==> config.mk <==
export PLATFORM = ihp-sg13g2
export DESIGN_NAME = uart_rx
export DESIGN_NICKNAME = d
export VERILOG_FILES = /design/src/rtl/uart_rx_pkg.sv /design/src/rtl/uart_rx_sync.sv /design/src/rtl/uart_rx.sv
export SDC_FILE = /design/constraint.sdc
export NUM_CORES = 1
export LEC_CHECK = 0
export ABC_AREA = 1
export BUFFER_PORTS_ARGS = -buffer_cell sg13g2_buf_2
export CAP_MARGIN = 20
export CORE_AREA = 18 18 98 101
export DETAILED_ROUTE_END_ITERATION = 8
export DIE_AREA = 0 0 116 119
export HOLD_SLACK_MARGIN = 0.1
export MAX_ROUTING_LAYER = Metal4
export PLACE_DENSITY_LB_ADDON = 0.25
export SYNTH_ARGS = -nofsm -noshare
export SYNTH_HDL_FRONTEND = slang
export SYNTH_SLANG_ARGS = --single-unit
==> constraint.sdc <==
create_clock -name i_clk -period 1.3 [get_ports i_clk]
set_clock_uncertainty 0.2 [all_clocks]
set_input_delay 0.26 -clock i_clk [delete_from_list [all_inputs] [get_ports i_clk]]
set_output_delay 0.26 -clock i_clk [all_outputs]
set_load 0.03 [all_outputs]
==> src/rtl/uart_rx_pkg.sv <==
// Shared UART types and default bit-timing constants.
// The transmitter and the receiver both use these, so they agree at the same settings.
package uart_rx_pkg;

    typedef enum logic [1:0] {
        TX_IDLE,
        TX_START,
        TX_DATA,
        TX_STOP
    } tx_state_t;

    typedef enum logic [1:0] {
        RX_IDLE,
        RX_START_CHECK,
        RX_DATA,
        RX_STOP
    } rx_state_t;

    localparam int TICK_FULL_DEF = 837;
    localparam int TICK_HALF_DEF = 418;

endpackage

==> src/rtl/uart_rx_sync.sv <==
// Two-flop synchronizer for the serial pin, plus a delay flop used to detect falling edges.
// Every flop resets to the idle-high line level, so releasing reset cannot create a false edge.
module uart_rx_sync (
    input  logic i_clk,
    input  logic rst,
    input  logic i_rx,
    output logic o_rx_s,
    output logic o_fall_edge
);

    logic meta_q;
    logic rx_s_q;
    logic rx_d_q;

    always_ff @(posedge i_clk or posedge rst) begin
        if (rst) begin
            meta_q <= 1'b1;
            rx_s_q <= 1'b1;
            rx_d_q <= 1'b1;
        end else begin
            meta_q <= i_rx;
            rx_s_q <= meta_q;
            rx_d_q <= rx_s_q;
        end
    end

    assign o_rx_s      = rx_s_q;
    assign o_fall_edge = rx_d_q & ~rx_s_q;

endmodule

==> src/rtl/uart_rx.sv <==
// 8N1 UART receiver. The start bit is checked again at mid-bit, then each bit is sampled
// once per bit period. A good byte gives a one-cycle valid strobe; a low stop bit gives a frame-error strobe.
module uart_rx
    import uart_rx_pkg::*;
#(
    parameter int TICK_FULL = TICK_FULL_DEF,
    parameter int TICK_HALF = TICK_HALF_DEF
) (
    input  logic       i_clk,
    input  logic       rst,
    input  logic       i_rx_serial,
    output logic [7:0] o_rx_data,
    output logic       o_rx_valid,
    output logic       o_rx_busy,
    output logic       o_frame_err,
    output logic       o_tick_debug
);

    localparam int CW = $clog2(TICK_FULL + 1);
    localparam logic [CW-1:0] FULL = CW'(TICK_FULL);
    localparam logic [CW-1:0] HALF = CW'(TICK_HALF);

    logic rx_s;
    logic fall_edge;

    uart_rx_sync u_sync (
        .i_clk       (i_clk),
        .rst         (rst),
        .i_rx        (i_rx_serial),
        .o_rx_s      (rx_s),
        .o_fall_edge (fall_edge)
    );

    rx_state_t     state_q;
    logic [CW-1:0] cnt_q;
    logic [2:0]    idx_q;
    logic [7:0]    shift_q;
    logic [7:0]    data_q;
    logic          valid_q;
    logic          busy_q;
    logic          err_q;
    logic          tick_q;

    always_ff @(posedge i_clk or posedge rst) begin
        if (rst) begin
            state_q <= RX_IDLE;
            cnt_q   <= '0;
            idx_q   <= '0;
            shift_q <= '0;
            data_q  <= '0;
            valid_q <= 1'b0;
            busy_q  <= 1'b0;
            err_q   <= 1'b0;
            tick_q  <= 1'b0;
        end else begin
            valid_q <= 1'b0;
            err_q   <= 1'b0;
            tick_q  <= 1'b0;
            case (state_q)
                RX_IDLE: begin
                    cnt_q <= '0;
                    idx_q <= '0;
                    // A line that is already low (break, stuck-low) never starts a frame.
                    // Only a high-to-low transition does.
                    if (fall_edge) begin
                        state_q <= RX_START_CHECK;
                        busy_q  <= 1'b1;
                    end
                end
                RX_START_CHECK: begin
                    if (cnt_q == HALF) begin
                        tick_q <= 1'b1;
                        cnt_q  <= '0;
                        if (!rx_s) begin
                            state_q <= RX_DATA;
                        end else begin
                            state_q <= RX_IDLE;
                            busy_q  <= 1'b0;
                        end
                    end else begin
                        cnt_q <= cnt_q + 1'b1;
                    end
                end
                RX_DATA: begin
                    if (cnt_q == FULL) begin
                        tick_q         <= 1'b1;
                        cnt_q          <= '0;
                        shift_q[idx_q] <= rx_s;
                        idx_q          <= idx_q + 1'b1;
                        if (idx_q == 3'd7) state_q <= RX_STOP;
                    end else begin
                        cnt_q <= cnt_q + 1'b1;
                    end
                end
                RX_STOP: begin
                    // Return to idle at mid-stop-bit, so a start edge that follows
                    // immediately is still caught.
                    if (cnt_q == FULL) begin
                        tick_q  <= 1'b1;
                        cnt_q   <= '0;
                        busy_q  <= 1'b0;
                        state_q <= RX_IDLE;
                        if (rx_s) begin
                            data_q  <= shift_q;
                            valid_q <= 1'b1;
                        end else begin
                            err_q <= 1'b1;
                        end
                    end else begin
                        cnt_q <= cnt_q + 1'b1;
                    end
                end
                default: state_q <= RX_IDLE;
            endcase
        end
    end

    assign o_rx_data    = data_q;
    assign o_rx_valid   = valid_q;
    assign o_rx_busy    = busy_q;
    assign o_frame_err  = err_q;
    assign o_tick_debug = tick_q;

endmodule

# == Yosys cells after proc, flatten, opt, wreduce, memory -nomap -nowiden ==
# Cells that the tools add are included.
# Widths: inputs -> output; s select.
# op_classes
n_addsub,2
n_mul,0
n_div,0
n_lt_le_gt_ge,2
eq_ne,12
n_shift,0
muxes,29
bitwise,2
n_reduce_logical,10
# op_table
operator,n
$pmux 10 s3,1
$mux 10,2
$mux 1,13
$mux 2,6
$add 10x1->10 const B,1
$eq 10x10->1 const B,1
$eq 10x9->1 const B,1
$ne 2x2->1 const B,5
$reduce_and 5->1,2
$bwmux 8,1
$pmux 2 s4,1
$pmux 3 s2,1
$eq 2x2->1 const B,2
$lt 3x4->1 const B,1
$reduce_and 2->1,2
$add 3x1->3 const B,1
$demux 1 s3,1
$eq 3x3->1 const B,1
$ge 3x1->1 const B,1
$mux 3,1
$pmux 1 s3,1
$reduce_and 3->1,1
$reduce_bool 3->1,1
$eq 2x1->1 const B,1
8 further kinds,8
# totals
ff_bits,38
latchBits,0
mem_bits_rw,0
romBits,0
out_inout_bits,12
elab_cells,69
n_memories,0

# == Logic depth before layout (Yosys ltp) ==
# Gate-level depths: netlist of run 1.
# logic_depth
depth_word,5
depth_mapped,10

# == Cells and area by module ==
# From an unflattened synthesis of run 1, not the netlist that was laid out.
# unflattened
cells_unflattened,219
area_unflattened_um2,3356.6
# by_module_without_submodules
mod,instances,cells_per_inst,area_each_um2
uart_rx,1,212,3177.0
uart_rx_sync,1,7,179.6

# == Least setup slack after synthesis of run 1 ==
# No wires, ideal clock.
# synth_timing
path_kind,reg-to-reg
from,register cnt_q[7]
to,register data_q[6] (netlist: o_rx_data[6])
setup_time_ps,121
arrival_ps,847
slack_ps,131
path_stages_with_launch,11
synth_period_minus_slack_ps,1169
path_cell_list,dfrbpq_1 -> nor2_2 -> nand2_2 -> nor2_2 -> nand2_2 -> nor2_2 -> nand3_1 -> buf_4 -> buf_16 -> nand2_1 -> o21ai_1
# synth_via
elab_chain_cells,2
# synth_lines
item,line_no,source
start: declaration,uart_rx.sv:35,logic [CW-1:0] cnt_q;
start signal: assignment,uart_rx.sv:81,cnt_q <= cnt_q + 1'b1;
start signal: assignment,uart_rx.sv:92,cnt_q <= cnt_q + 1'b1;
start signal: assignment,uart_rx.sv:110,cnt_q <= cnt_q + 1'b1;
$eq 10x10->1,uart_rx.sv:98,if (cnt_q == FULL) begin
$reduce_and 3->1 (no source line),n/a,
end signal: assignment,uart_rx.sv:104,data_q <= shift_q;
end: declaration,uart_rx.sv:38,logic [7:0] data_q;
# No other way between the ends.
# A chain may end at the register's enable or synchronous reset.

# == Worst setup path after layout of run 1 ==
# layout_timing
from,register cnt_q[7]
to,register cnt_q[9]
# layout_via
elab_chain_cells,3
# layout_lines
item,line_no,source
"$add 10x1->10, or another cell as far along","uart_rx.sv:81, uart_rx.sv:92, uart_rx.sv:110",
$mux 10 (on tied branches),"uart_rx.sv:71, uart_rx.sv:85, uart_rx.sv:98",
$pmux 10 s3 (*),uart_rx.sv:59,case (state_q)
# Every way passes the cells marked *; elsewhere a longest branch is shown, timed or not.

==> impl_metrics.tcl, run 1 <==
set metrics [dict create \
    p_leak_nw 169.3 \
    firstDrtPassIters 4 \
    max_freq_ghz 0.7803 \
    place_area_um2 3427 \
    nWellTaps 0 \
    worstPathMaxFanout 5 \
    fin_ws_ns 0.01846 \
    final-instance-count-excl-fill 271 \
    synthesis.area_um2 3242 \
    antenna_found_initial 0 \
    wl_per_cell_um 19.84 \
    crit_path_end_kind "flop" \
    worstPathRequired_ns 1.21 \
    layout-drive-gt1-share_pct 21.77 \
    synth_area_leader_cell "dfrbpq_1" \
    finalCriticalPeriod_ns 1.282 \
    design.die.area_um2 13800 \
    clk_latency_ns 0.23 \
    track_usage_pct 7.882 \
    tritoncts "built" \
    seq_power_share_pct 62.6 \
    die_y_um 119 \
    areaGrowthSynthToFinish_pct 24.40 \
    initial_core_util_pct 51.26 \
    worstMarginPinSlew_ns 0.2289 \
    fin_area_um2 4033 \
    root_buffer "buf_4" \
    yosysTopAreaCellShare_pct 57.41 \
    worstSetupPathType "reg2reg" \
    pin_count 15 \
    grt_pass1_vias 1452 \
    combPwrFrac_pct 19.9 \
    critPathLaunchType "flop" \
    io_buffers 14 \
    ant_nets 0 \
    reg2reg_depth 11 \
    hp-class "reg2reg" \
    clk_path_buf_depth 2 \
    post-route-drc-count 0 \
    synth_cell_types 22 \
    cap_violations 0 \
    setup_viol 0 \
    relSlewSlack_pct 90.87 \
    core_um2 6325 \
    place_inst 226 \
    syn-num-nets 203 \
    hpwl_um 3300 \
    grt_setup_unrepaired "true" \
    p_int_mw 2.254 \
    hold_depth 1 \
    arrival_ns 1.19 \
    yosys-top-cells-area "dfrbpq_1, nand2_1, o21ai_1" \
    cts_made_buffers 9 \
    grt_first_pass_wirelength_um 8424 \
    antenna_cells 0 \
    fin_nets 274 \
    place_congestion 0.5788 \
    status "finished, final reports clean" \
    syn-instance-count 200 \
    hold_viol 0 \
    grt_overflow_total 0 \
    synth-seq-cells 38 \
    drv_fanout 0 \
    vias_per_cell 5.616 \
    ctsHtreeMaxLevel 3 \
    drt_iter0_markers 78 \
    clock-sinks 38 \
    vias 1522 \
    grt_max_degree 9 \
    finalCritPeriodShare_pct 98.58 \
    vdd_drop_max_mv 7.692 \
    finalWirelength_um 5376 \
    syn_avg_cell_area_um2 16.21 \
    holdWs_ns 0.09803 \
    yosysWarningCount 1 \
    swShare_pct 23.88 \
    place_ws_ns 0.06186 \
    clockPowerShare_pct 17.4 \
    switching_power_mw 0.7071 \
    seq_area_frac_synth_pct 57.41 \
    cts.clk_slew.worst_paths_ns 0.04 \
    drv_slew 0 \
    p_per_area_nw_per_um2 734.2 \
    row_count 21 \
    die_w_um 116 \
]
[synth_stat cells]
library cell   n
nand2_1       38
nor2b_1        4
nand3_1       10
nor3_2         2
o21ai_1       23
xor2_1         1
buf_1          1
nor2_1        13
nor2b_2        1
and2_1         2
nand2b_2       1
buf_8          1
a21oi_2        1
nor3_1        13
dfrbpq_1      38
inv_1         29
nand2_2        5
buf_16         1
a21oi_1        7
inv_2          1
nor2_2         7
buf_4          1
[layer usage]
layer	track usage [%]	routed length (um)
Metal2	14.33	2787
Metal3	8.920	2432
Metal4	0	156
Metal5	-	0
[worst max-delay path: stages, from the launching register on]
cell and delay [ns]:
dfrbpq_2 0.21, buf_1 0.08, buf_1 0.07, buf_1 0.06, buf_1 0.06, buf_1 0.06, buf_1 0.06, buf_1 0.07
nand2_2 0.07, nor2_2 0.08, nand2_1 0.06, nor2b_1 0.09
[worst paths after layout]
check	startpoint	endpoint	slack, ns
min	cnt_q[0]	cnt_q[0]	0.1
max	cnt_q[7]	cnt_q[9]	0.02
min reg2reg	cnt_q[0]	cnt_q[0]	0.1
min in group asynchronous	rst	shift_q[1]	0.50
max in group asynchronous	rst	idx_q[1]	0.10
max reg2reg	cnt_q[7]	cnt_q[9]	0.02
[per-stage QoR]
stage               utilization, %  total power, mW  TNS, ns
CTS                          61.07            2.936        0
finish                       63.77            2.961        0
global route                 63.77            3.112  -0.2839
floorplan                        -            2.264        0
global placement             54.19            2.393        0
detailed placement           54.19            2.397        0
[placed cells by master, fill, tap and decap left out, drive strengths merged]
cell and count:
nand2b 1, nand2 43, nor2b 5, a21oi 8, nor3 15, inv 32
nand3 10, nor2 20, dfrbpq 38, dlygate4sd3 19, xor2 1, o21ai 23
buf 54, and2 2
[area by class of cell]
class | count | area, um^2
fill | 319 | 2292
sequential | 38 | 1872
multi-input combinational | 128 | 1147
timing repair buffer | 64 | 704.0
inverter | 30 | 168.7
clock buffer | 9 | 130.6
clock inverter | 2 | 10.89
[cell families (layout without fill, tap and decap cells)]
family	count (synthesis)	in the layout	synth area share [%]
simple gates	96	96	25.41
flops	38	38	57.41
xor+xnor	1	1	0.4477
compound gates	31	31	8.842
buf+inv	34	105	7.890
[sequential cells by signal, indices dropped and copies added, names as in the netlist]
signal	cells
o_rx_busy	1
idx_q	3
shift_q	8
o_rx_valid	1
u_sync.o_rx_s	1
u_sync.rx_d_q	1
o_rx_data	8
cnt_q	10
state_q	2
o_frame_err	1
o_tick_debug	1
u_sync.meta_q	1
[power groups by stage]
stage	sequential, mW	clock, mW	combinational [mW]
2_1_floorplan	1.87	0	0.397
3_3_place_gp	1.86	0	0.533
3_5_place_dp	1.86	0	0.534
4_1_cts	1.84	0.533	0.560
5_1_grt	1.87	0.581	0.665
6_report	1.85	0.517	0.590
[repair_timing]
item / CTS / global route
setup buffers: 0 / 15
gates resized for setup: 0 / 13
hold endpoints to repair: 15 / 4
hold buffers: 18 / 1
setup endpoints to repair: 0 / 23
No activity file was read; power rests on OpenSTA's default activity.
==> inputs of run 2 (changes only) <==
Settings changed: MAX_ROUTING_LAYER Metal4 to unset.
==> impl_metrics.tcl, run 2 (same netlist as run 1, synthesis figures left out) <==
set metrics [dict create \
    status "finished, final reports clean" \
    post-route-drc-count 0 \
    dr_wl_metal4_um 125 \
    worstPathRequired_ns 1.21 \
    antenna_cells 0 \
    clock-sinks 38 \
    max_freq_ghz 0.7806 \
    ctsHtreeMaxLevel 3 \
    layout-drive-gt1-share_pct 21.77 \
    row_count 21 \
    min_delay_worst_endpoint "cnt_q[0]" \
    cap_violations 0 \
    hpwl_um 3300 \
    antenna_found_initial 0 \
    firstDrtPassIters 4 \
    regArea_um2 1872 \
    final-instance-count-excl-fill 271 \
    wl_metal3_um 2438 \
    drv_slew 0 \
    layout_common_cells "nand2_1, dfrbpq_1, inv_1" \
    fin_area_um2 4033 \
    vdd_drop_max_mv 7.706 \
    clk_latency_ns 0.23 \
    largest_register_ffs 10 \
    r2r_end "cnt_q[9]" \
    fin_nets 274 \
    cts_made_buffers 9 \
    arrival_ns 1.19 \
    nWellTaps 0 \
    place_area_um2 3427 \
    clk_path_buf_depth 2 \
    drt_iter0_markers 84 \
    finalCritPeriodShare_pct 98.54 \
    grt_max_degree 9 \
    top_register "cnt_q" \
    grt_first_pass_wirelength_um 8395 \
    reg2reg_depth 11 \
    worstPathMaxFanout 5 \
    track_usage_pct 5.612 \
    hold_viol 0 \
    areaGrowthSynthToFinish_pct 24.40 \
    place_inst 226 \
    hp-class "reg2reg" \
    wl_per_cell_um 19.90 \
    grt_overflow_total 0 \
    multiInputGateArea_um2 1147 \
    min_from "cnt_q[0]" \
    finalPower_mw 2.959 \
    core_um2 6325 \
    worstSetupPathType "reg2reg" \
    mostFrequentLayoutCell "nand2_1" \
    pin_count 15 \
    p_per_area_nw_per_um2 733.7 \
    vias 1511 \
    design.die.area_um2 13800 \
    relSlewSlack_pct 90.79 \
    die_y_um 119 \
    root_buffer "buf_4" \
    regToRegStartpoint "cnt_q[7]" \
    hold_depth 1 \
    place_congestion 0.4691 \
    vias_per_cell 5.576 \
    tritoncts "built" \
    p_leak_nw 169.3 \
    initial_core_util_pct 51.26 \
    ant_nets 0 \
    cts.clk_slew.worst_paths_ns 0.04 \
    slowest_stage "dfrbpq_2" \
    holdWs_ns 0.09497 \
    finalWirelength_um 5393 \
    crit_family "buffers and inverters" \
    path_cells "buf_1, buf_1, buf_1, buf_1, buf_1, buf_1, buf_1, nand2_2, nor2_2, nand2_1, nor2b_1" \
    io_buffers 14 \
    fillCellCount 319 \
    setup_viol 0 \
    drv_fanout 0 \
    finalCriticalPeriod_ns 1.281 \
    critPathMaxStageDelay_ns 0.21 \
    crit_path_end_kind "flop" \
    drt-metal2-wl_um 2830 \
    die_w_um 116 \
    grt_pass1_vias 1442 \
    worstMarginPinSlew_ns 0.2310 \
    crit_buf_inv 7 \
    reg2reg_slack_ns 0.02 \
    critPathLaunchType "flop" \
    grt_setup_unrepaired "true" \
    cpMostUsedCell "buf_1" \
]
[run 2: layout make-up]
class	instances	area share (%)
multi-input cells	128	28.43
inverters	30	4.184
flip-flops and latches	38	46.42
clock inverters	2	0.2699
repair buffers	64	17.45
clock buffers	9	3.239
[run 2: how the worst max path moves through the flow]
stage	startpoint	to	slack, ns	depth (start not counted)
after floorplan	cnt_q[7]	o_rx_data[6]	0.13	10
after global placement	cnt_q[7]	shift_q[7]	0.08	8
after detailed placement	cnt_q[0]	o_rx_busy	0.06	9
after CTS	cnt_q[1]	shift_q[7]	0.06	7
after global routing	cnt_q[7]	cnt_q[9]	-0.07	11
final	cnt_q[7]	cnt_q[9]	0.02	11
[run 2: per-stage QoR]
| stage | setup WS, ns | util (%) | TNS, ns |
|---|---|---|---|
| after global routing | -0.06543 | 63.77 | -0.3500 |
| after detailed placement | 0.06186 | 54.19 | 0 |
| after global placement | 0.08402 | 54.19 | 0 |
| after floorplan | 0.1314 | - | 0 |
| final | 0.01901 | 63.77 | 0 |
| after CTS | 0.06197 | 61.07 | 0 |
[run 2: worst reg2reg max path, stage by stage, from the launching register on]
cell,delay (ns)
dfrbpq_2,0.21
buf_1,0.08
buf_1,0.07
buf_1,0.06
buf_1,0.06
buf_1,0.07
buf_1,0.06
buf_1,0.07
nand2_2,0.06
nor2_2,0.07
nand2_1,0.06
nor2b_1,0.09
[run 2: power by group]
group | switching, mW | internal, mW | total [mW]
registers | 0.0815 | 1.77 | 1.85
logic | 0.368 | 0.223 | 0.591
clock network | 0.256 | 0.258 | 0.514
[run 2: routing by layer]
metal / part of all wire (%) / GRT usage, % / vias to the layer above
Metal1: - / - / 808
Metal2: 52 / 14.26 / 679
Metal3: 45 / 8.945 / 24
Metal4: 2.3 / 0 / 0
Metal5: 0 / 0 / -
[run 2: timing repair]
| item | in CTS | in global routing |
|---|---|---|
| resized for setup | 0 | 13 |
| setup buffers | 0 | 15 |
| setup endpoints to repair | 0 | 23 |
| endpoints found under the hold margin | 15 | 4 |
| hold buffers | 18 | 1 |
==> inputs of run 3 (changes only) <==
--- a/config.mk
+++ b/config.mk
@@ -14,4 +14,5 @@
 export HOLD_SLACK_MARGIN = 0.1
 export PLACE_DENSITY_LB_ADDON = 0.25
+export RECOVER_POWER = 50
 export SYNTH_ARGS = -nofsm -noshare
 export SYNTH_HDL_FRONTEND = slang
==> constraint.sdc (replaced) <==
create_clock -name i_clk -period 1.3 [get_ports i_clk]
set_clock_uncertainty 0.2 [all_clocks]
set_input_delay 0.195 -clock i_clk [delete_from_list [all_inputs] [get_ports i_clk]]
set_output_delay 0.195 -clock i_clk [all_outputs]
set_load 0.03 [all_outputs]
==> impl_metrics.tcl, run 3 (same netlist as run 1, synthesis figures left out) <==
set metrics [dict create \
    vdd_drop_max_mv 6.868 \
    cpMostUsedCell "nand2_2" \
    worstPathMaxFanout 4 \
    vias 1461 \
    drt-metal2-wl_um 2742 \
    status "finished, final reports clean" \
    mostFrequentLayoutCell "buf_1" \
    cap_violations 0 \
    clk_latency_ns 0.23 \
    drv_slew 0 \
    grt_max_degree 9 \
    layout-drive-gt1-share_pct 18.59 \
    relSlewSlack_pct 90.86 \
    worstSetupPathType "reg2reg" \
    worstPathRequired_ns 1.19 \
    core_um2 6325 \
    worstMarginPinSlew_ns 0.2292 \
    fin_nets 272 \
    pin_count 15 \
    row_count 21 \
    areaGrowthSynthToFinish_pct 22.27 \
    antenna_found_initial 0 \
    clock-sinks 38 \
    min_delay_worst_endpoint "cnt_q[0]" \
    finalCritPeriodShare_pct 99.09 \
    post-route-drc-count 0 \
    initial_core_util_pct 51.26 \
    nWellTaps 0 \
    grt_first_pass_wirelength_um 8100 \
    design.die.area_um2 13800 \
    cts.clk_slew.worst_paths_ns 0.04 \
    dr_wl_metal4_um 131 \
    grt_pass1_vias 1457 \
    setup_viol 0 \
    final_util_pct 62.68 \
    arrival_ns 1.18 \
    firstDrtPassIters 4 \
    largest_register_ffs 10 \
    wl_per_cell_um 19.10 \
    crit_path_end_kind "flop" \
    r2r_end "shift_q[0]" \
    ant_nets 0 \
    io_buffers 14 \
    drt_iter0_markers 75 \
    grt_setup_unrepaired "true" \
    p_per_area_nw_per_um2 743.6 \
    hpwl_um 3435 \
    hold_viol 0 \
    reg2reg_depth 7 \
    max_freq_ghz 0.7763 \
    finalWirelength_um 5137 \
    p_leak_nw 168.1 \
    finalCriticalPeriod_ns 1.288 \
    track_usage_pct 5.257 \
    hp-class "reg2reg" \
    min_from "cnt_q[0]" \
    clk_path_buf_depth 2 \
    final-instance-count-excl-fill 269 \
    cts_made_buffers 9 \
    die_w_um 116 \
    regToRegStartpoint "cnt_q[9]" \
    wl_metal3_um 2263 \
    layout_common_cells "buf_1, dfrbpq_1, nand2_1" \
    vias_per_cell 5.431 \
    place_inst 228 \
    hold_depth 1 \
    top_register "cnt_q" \
    place_congestion 0.4702 \
    reg2reg_slack_ns 0.01 \
    root_buffer "buf_4" \
    drv_fanout 0 \
    antenna_cells 0 \
    ctsHtreeMaxLevel 3 \
    critPathLaunchType "flop" \
    die_y_um 119 \
    tritoncts "built" \
    path_cells "nand2_1, nor2_2, nand2_2, buf_2, nor3_2, nand2_2, o21ai_1" \
    critPathMaxStageDelay_ns 0.22 \
    grt_overflow_total 0 \
    slowest_stage "dfrbpq_1" \
]
[run 3: changes by cell type in the layout (fill, tap and decap cells not counted), sizes merged]
cell,delta
dlygate4sd3,-3
buf,+1
[run 3: per-stage QoR]
step	instance area, um^2	hold WS (ns)	TNS [ns]	total power, mW	setup slack [ns]
after global placement	3435	-0.01163	0	2.377	0.02616
after global routing	3964	0.1125	-0.3841	3.089	-0.1087
after detailed placement	3435	-0.01122	0	2.380	0.02277
after CTS	3837	0.1012	0	2.912	0.006217
after floorplan	3242	-0.01642	0	2.265	0.03627
final	3964	0.09251	0	2.948	0.01178
[run 3: final cells by class]
type,instances,area [um^2]
clock buffer,9,130.6
fill,336,2361
clock inverter,2,10.89
sequential,38,1871
timing repair buffer,62,620.5
multi-input combinational,128,1165
inverter,30,166.9
[run 3: where the power goes]
part	total, mW	internal (mW)	switching (mW)
registers	1.86	1.77	0.0854
clock network	0.513	0.258	0.255
logic	0.578	0.217	0.361
total	2.95	2.25	0.702
[run 3: critical path, delay by kind of cell, from the launching register on]
kind / cells / cell delay (ns)
AOI/OAI and AO/OA: 1 / 0.10
buffers and inverters: 1 / 0.10
DFF: 1 / 0.22
and+or+nand+nor: 5 / 0.53
[run 3: per-layer routing]
metal	global-route usage (%)	share of wire, %	vias up
Metal1	-	-	805
Metal2	13.42	53	632
Metal3	8.335	44	24
Metal4	0	2.6	0
Metal5	0	0	-
[run 3: worst max path at each step]
stage	from	slack, ns	cells after the start	endpoint
2_1_floorplan	rst	0.04	1	cnt_q[0]
3_3_place_gp	cnt_q[7]	0.03	10	o_rx_data[3]
3_5_place_dp	cnt_q[7]	0.02	10	o_rx_data[0]
4_1_cts	cnt_q[7]	0.006	10	o_rx_data[0]
5_1_grt	cnt_q[9]	-0.11	7	shift_q[0]
6_report	cnt_q[9]	0.01	7	shift_q[0]
[run 3: repair_timing]
item	in CTS	in global routing
hold endpoints to repair	14	0
resized for setup	0	17
endpoints found under the setup margin	0	21
setup buffers	0	14
hold buffers	16	0
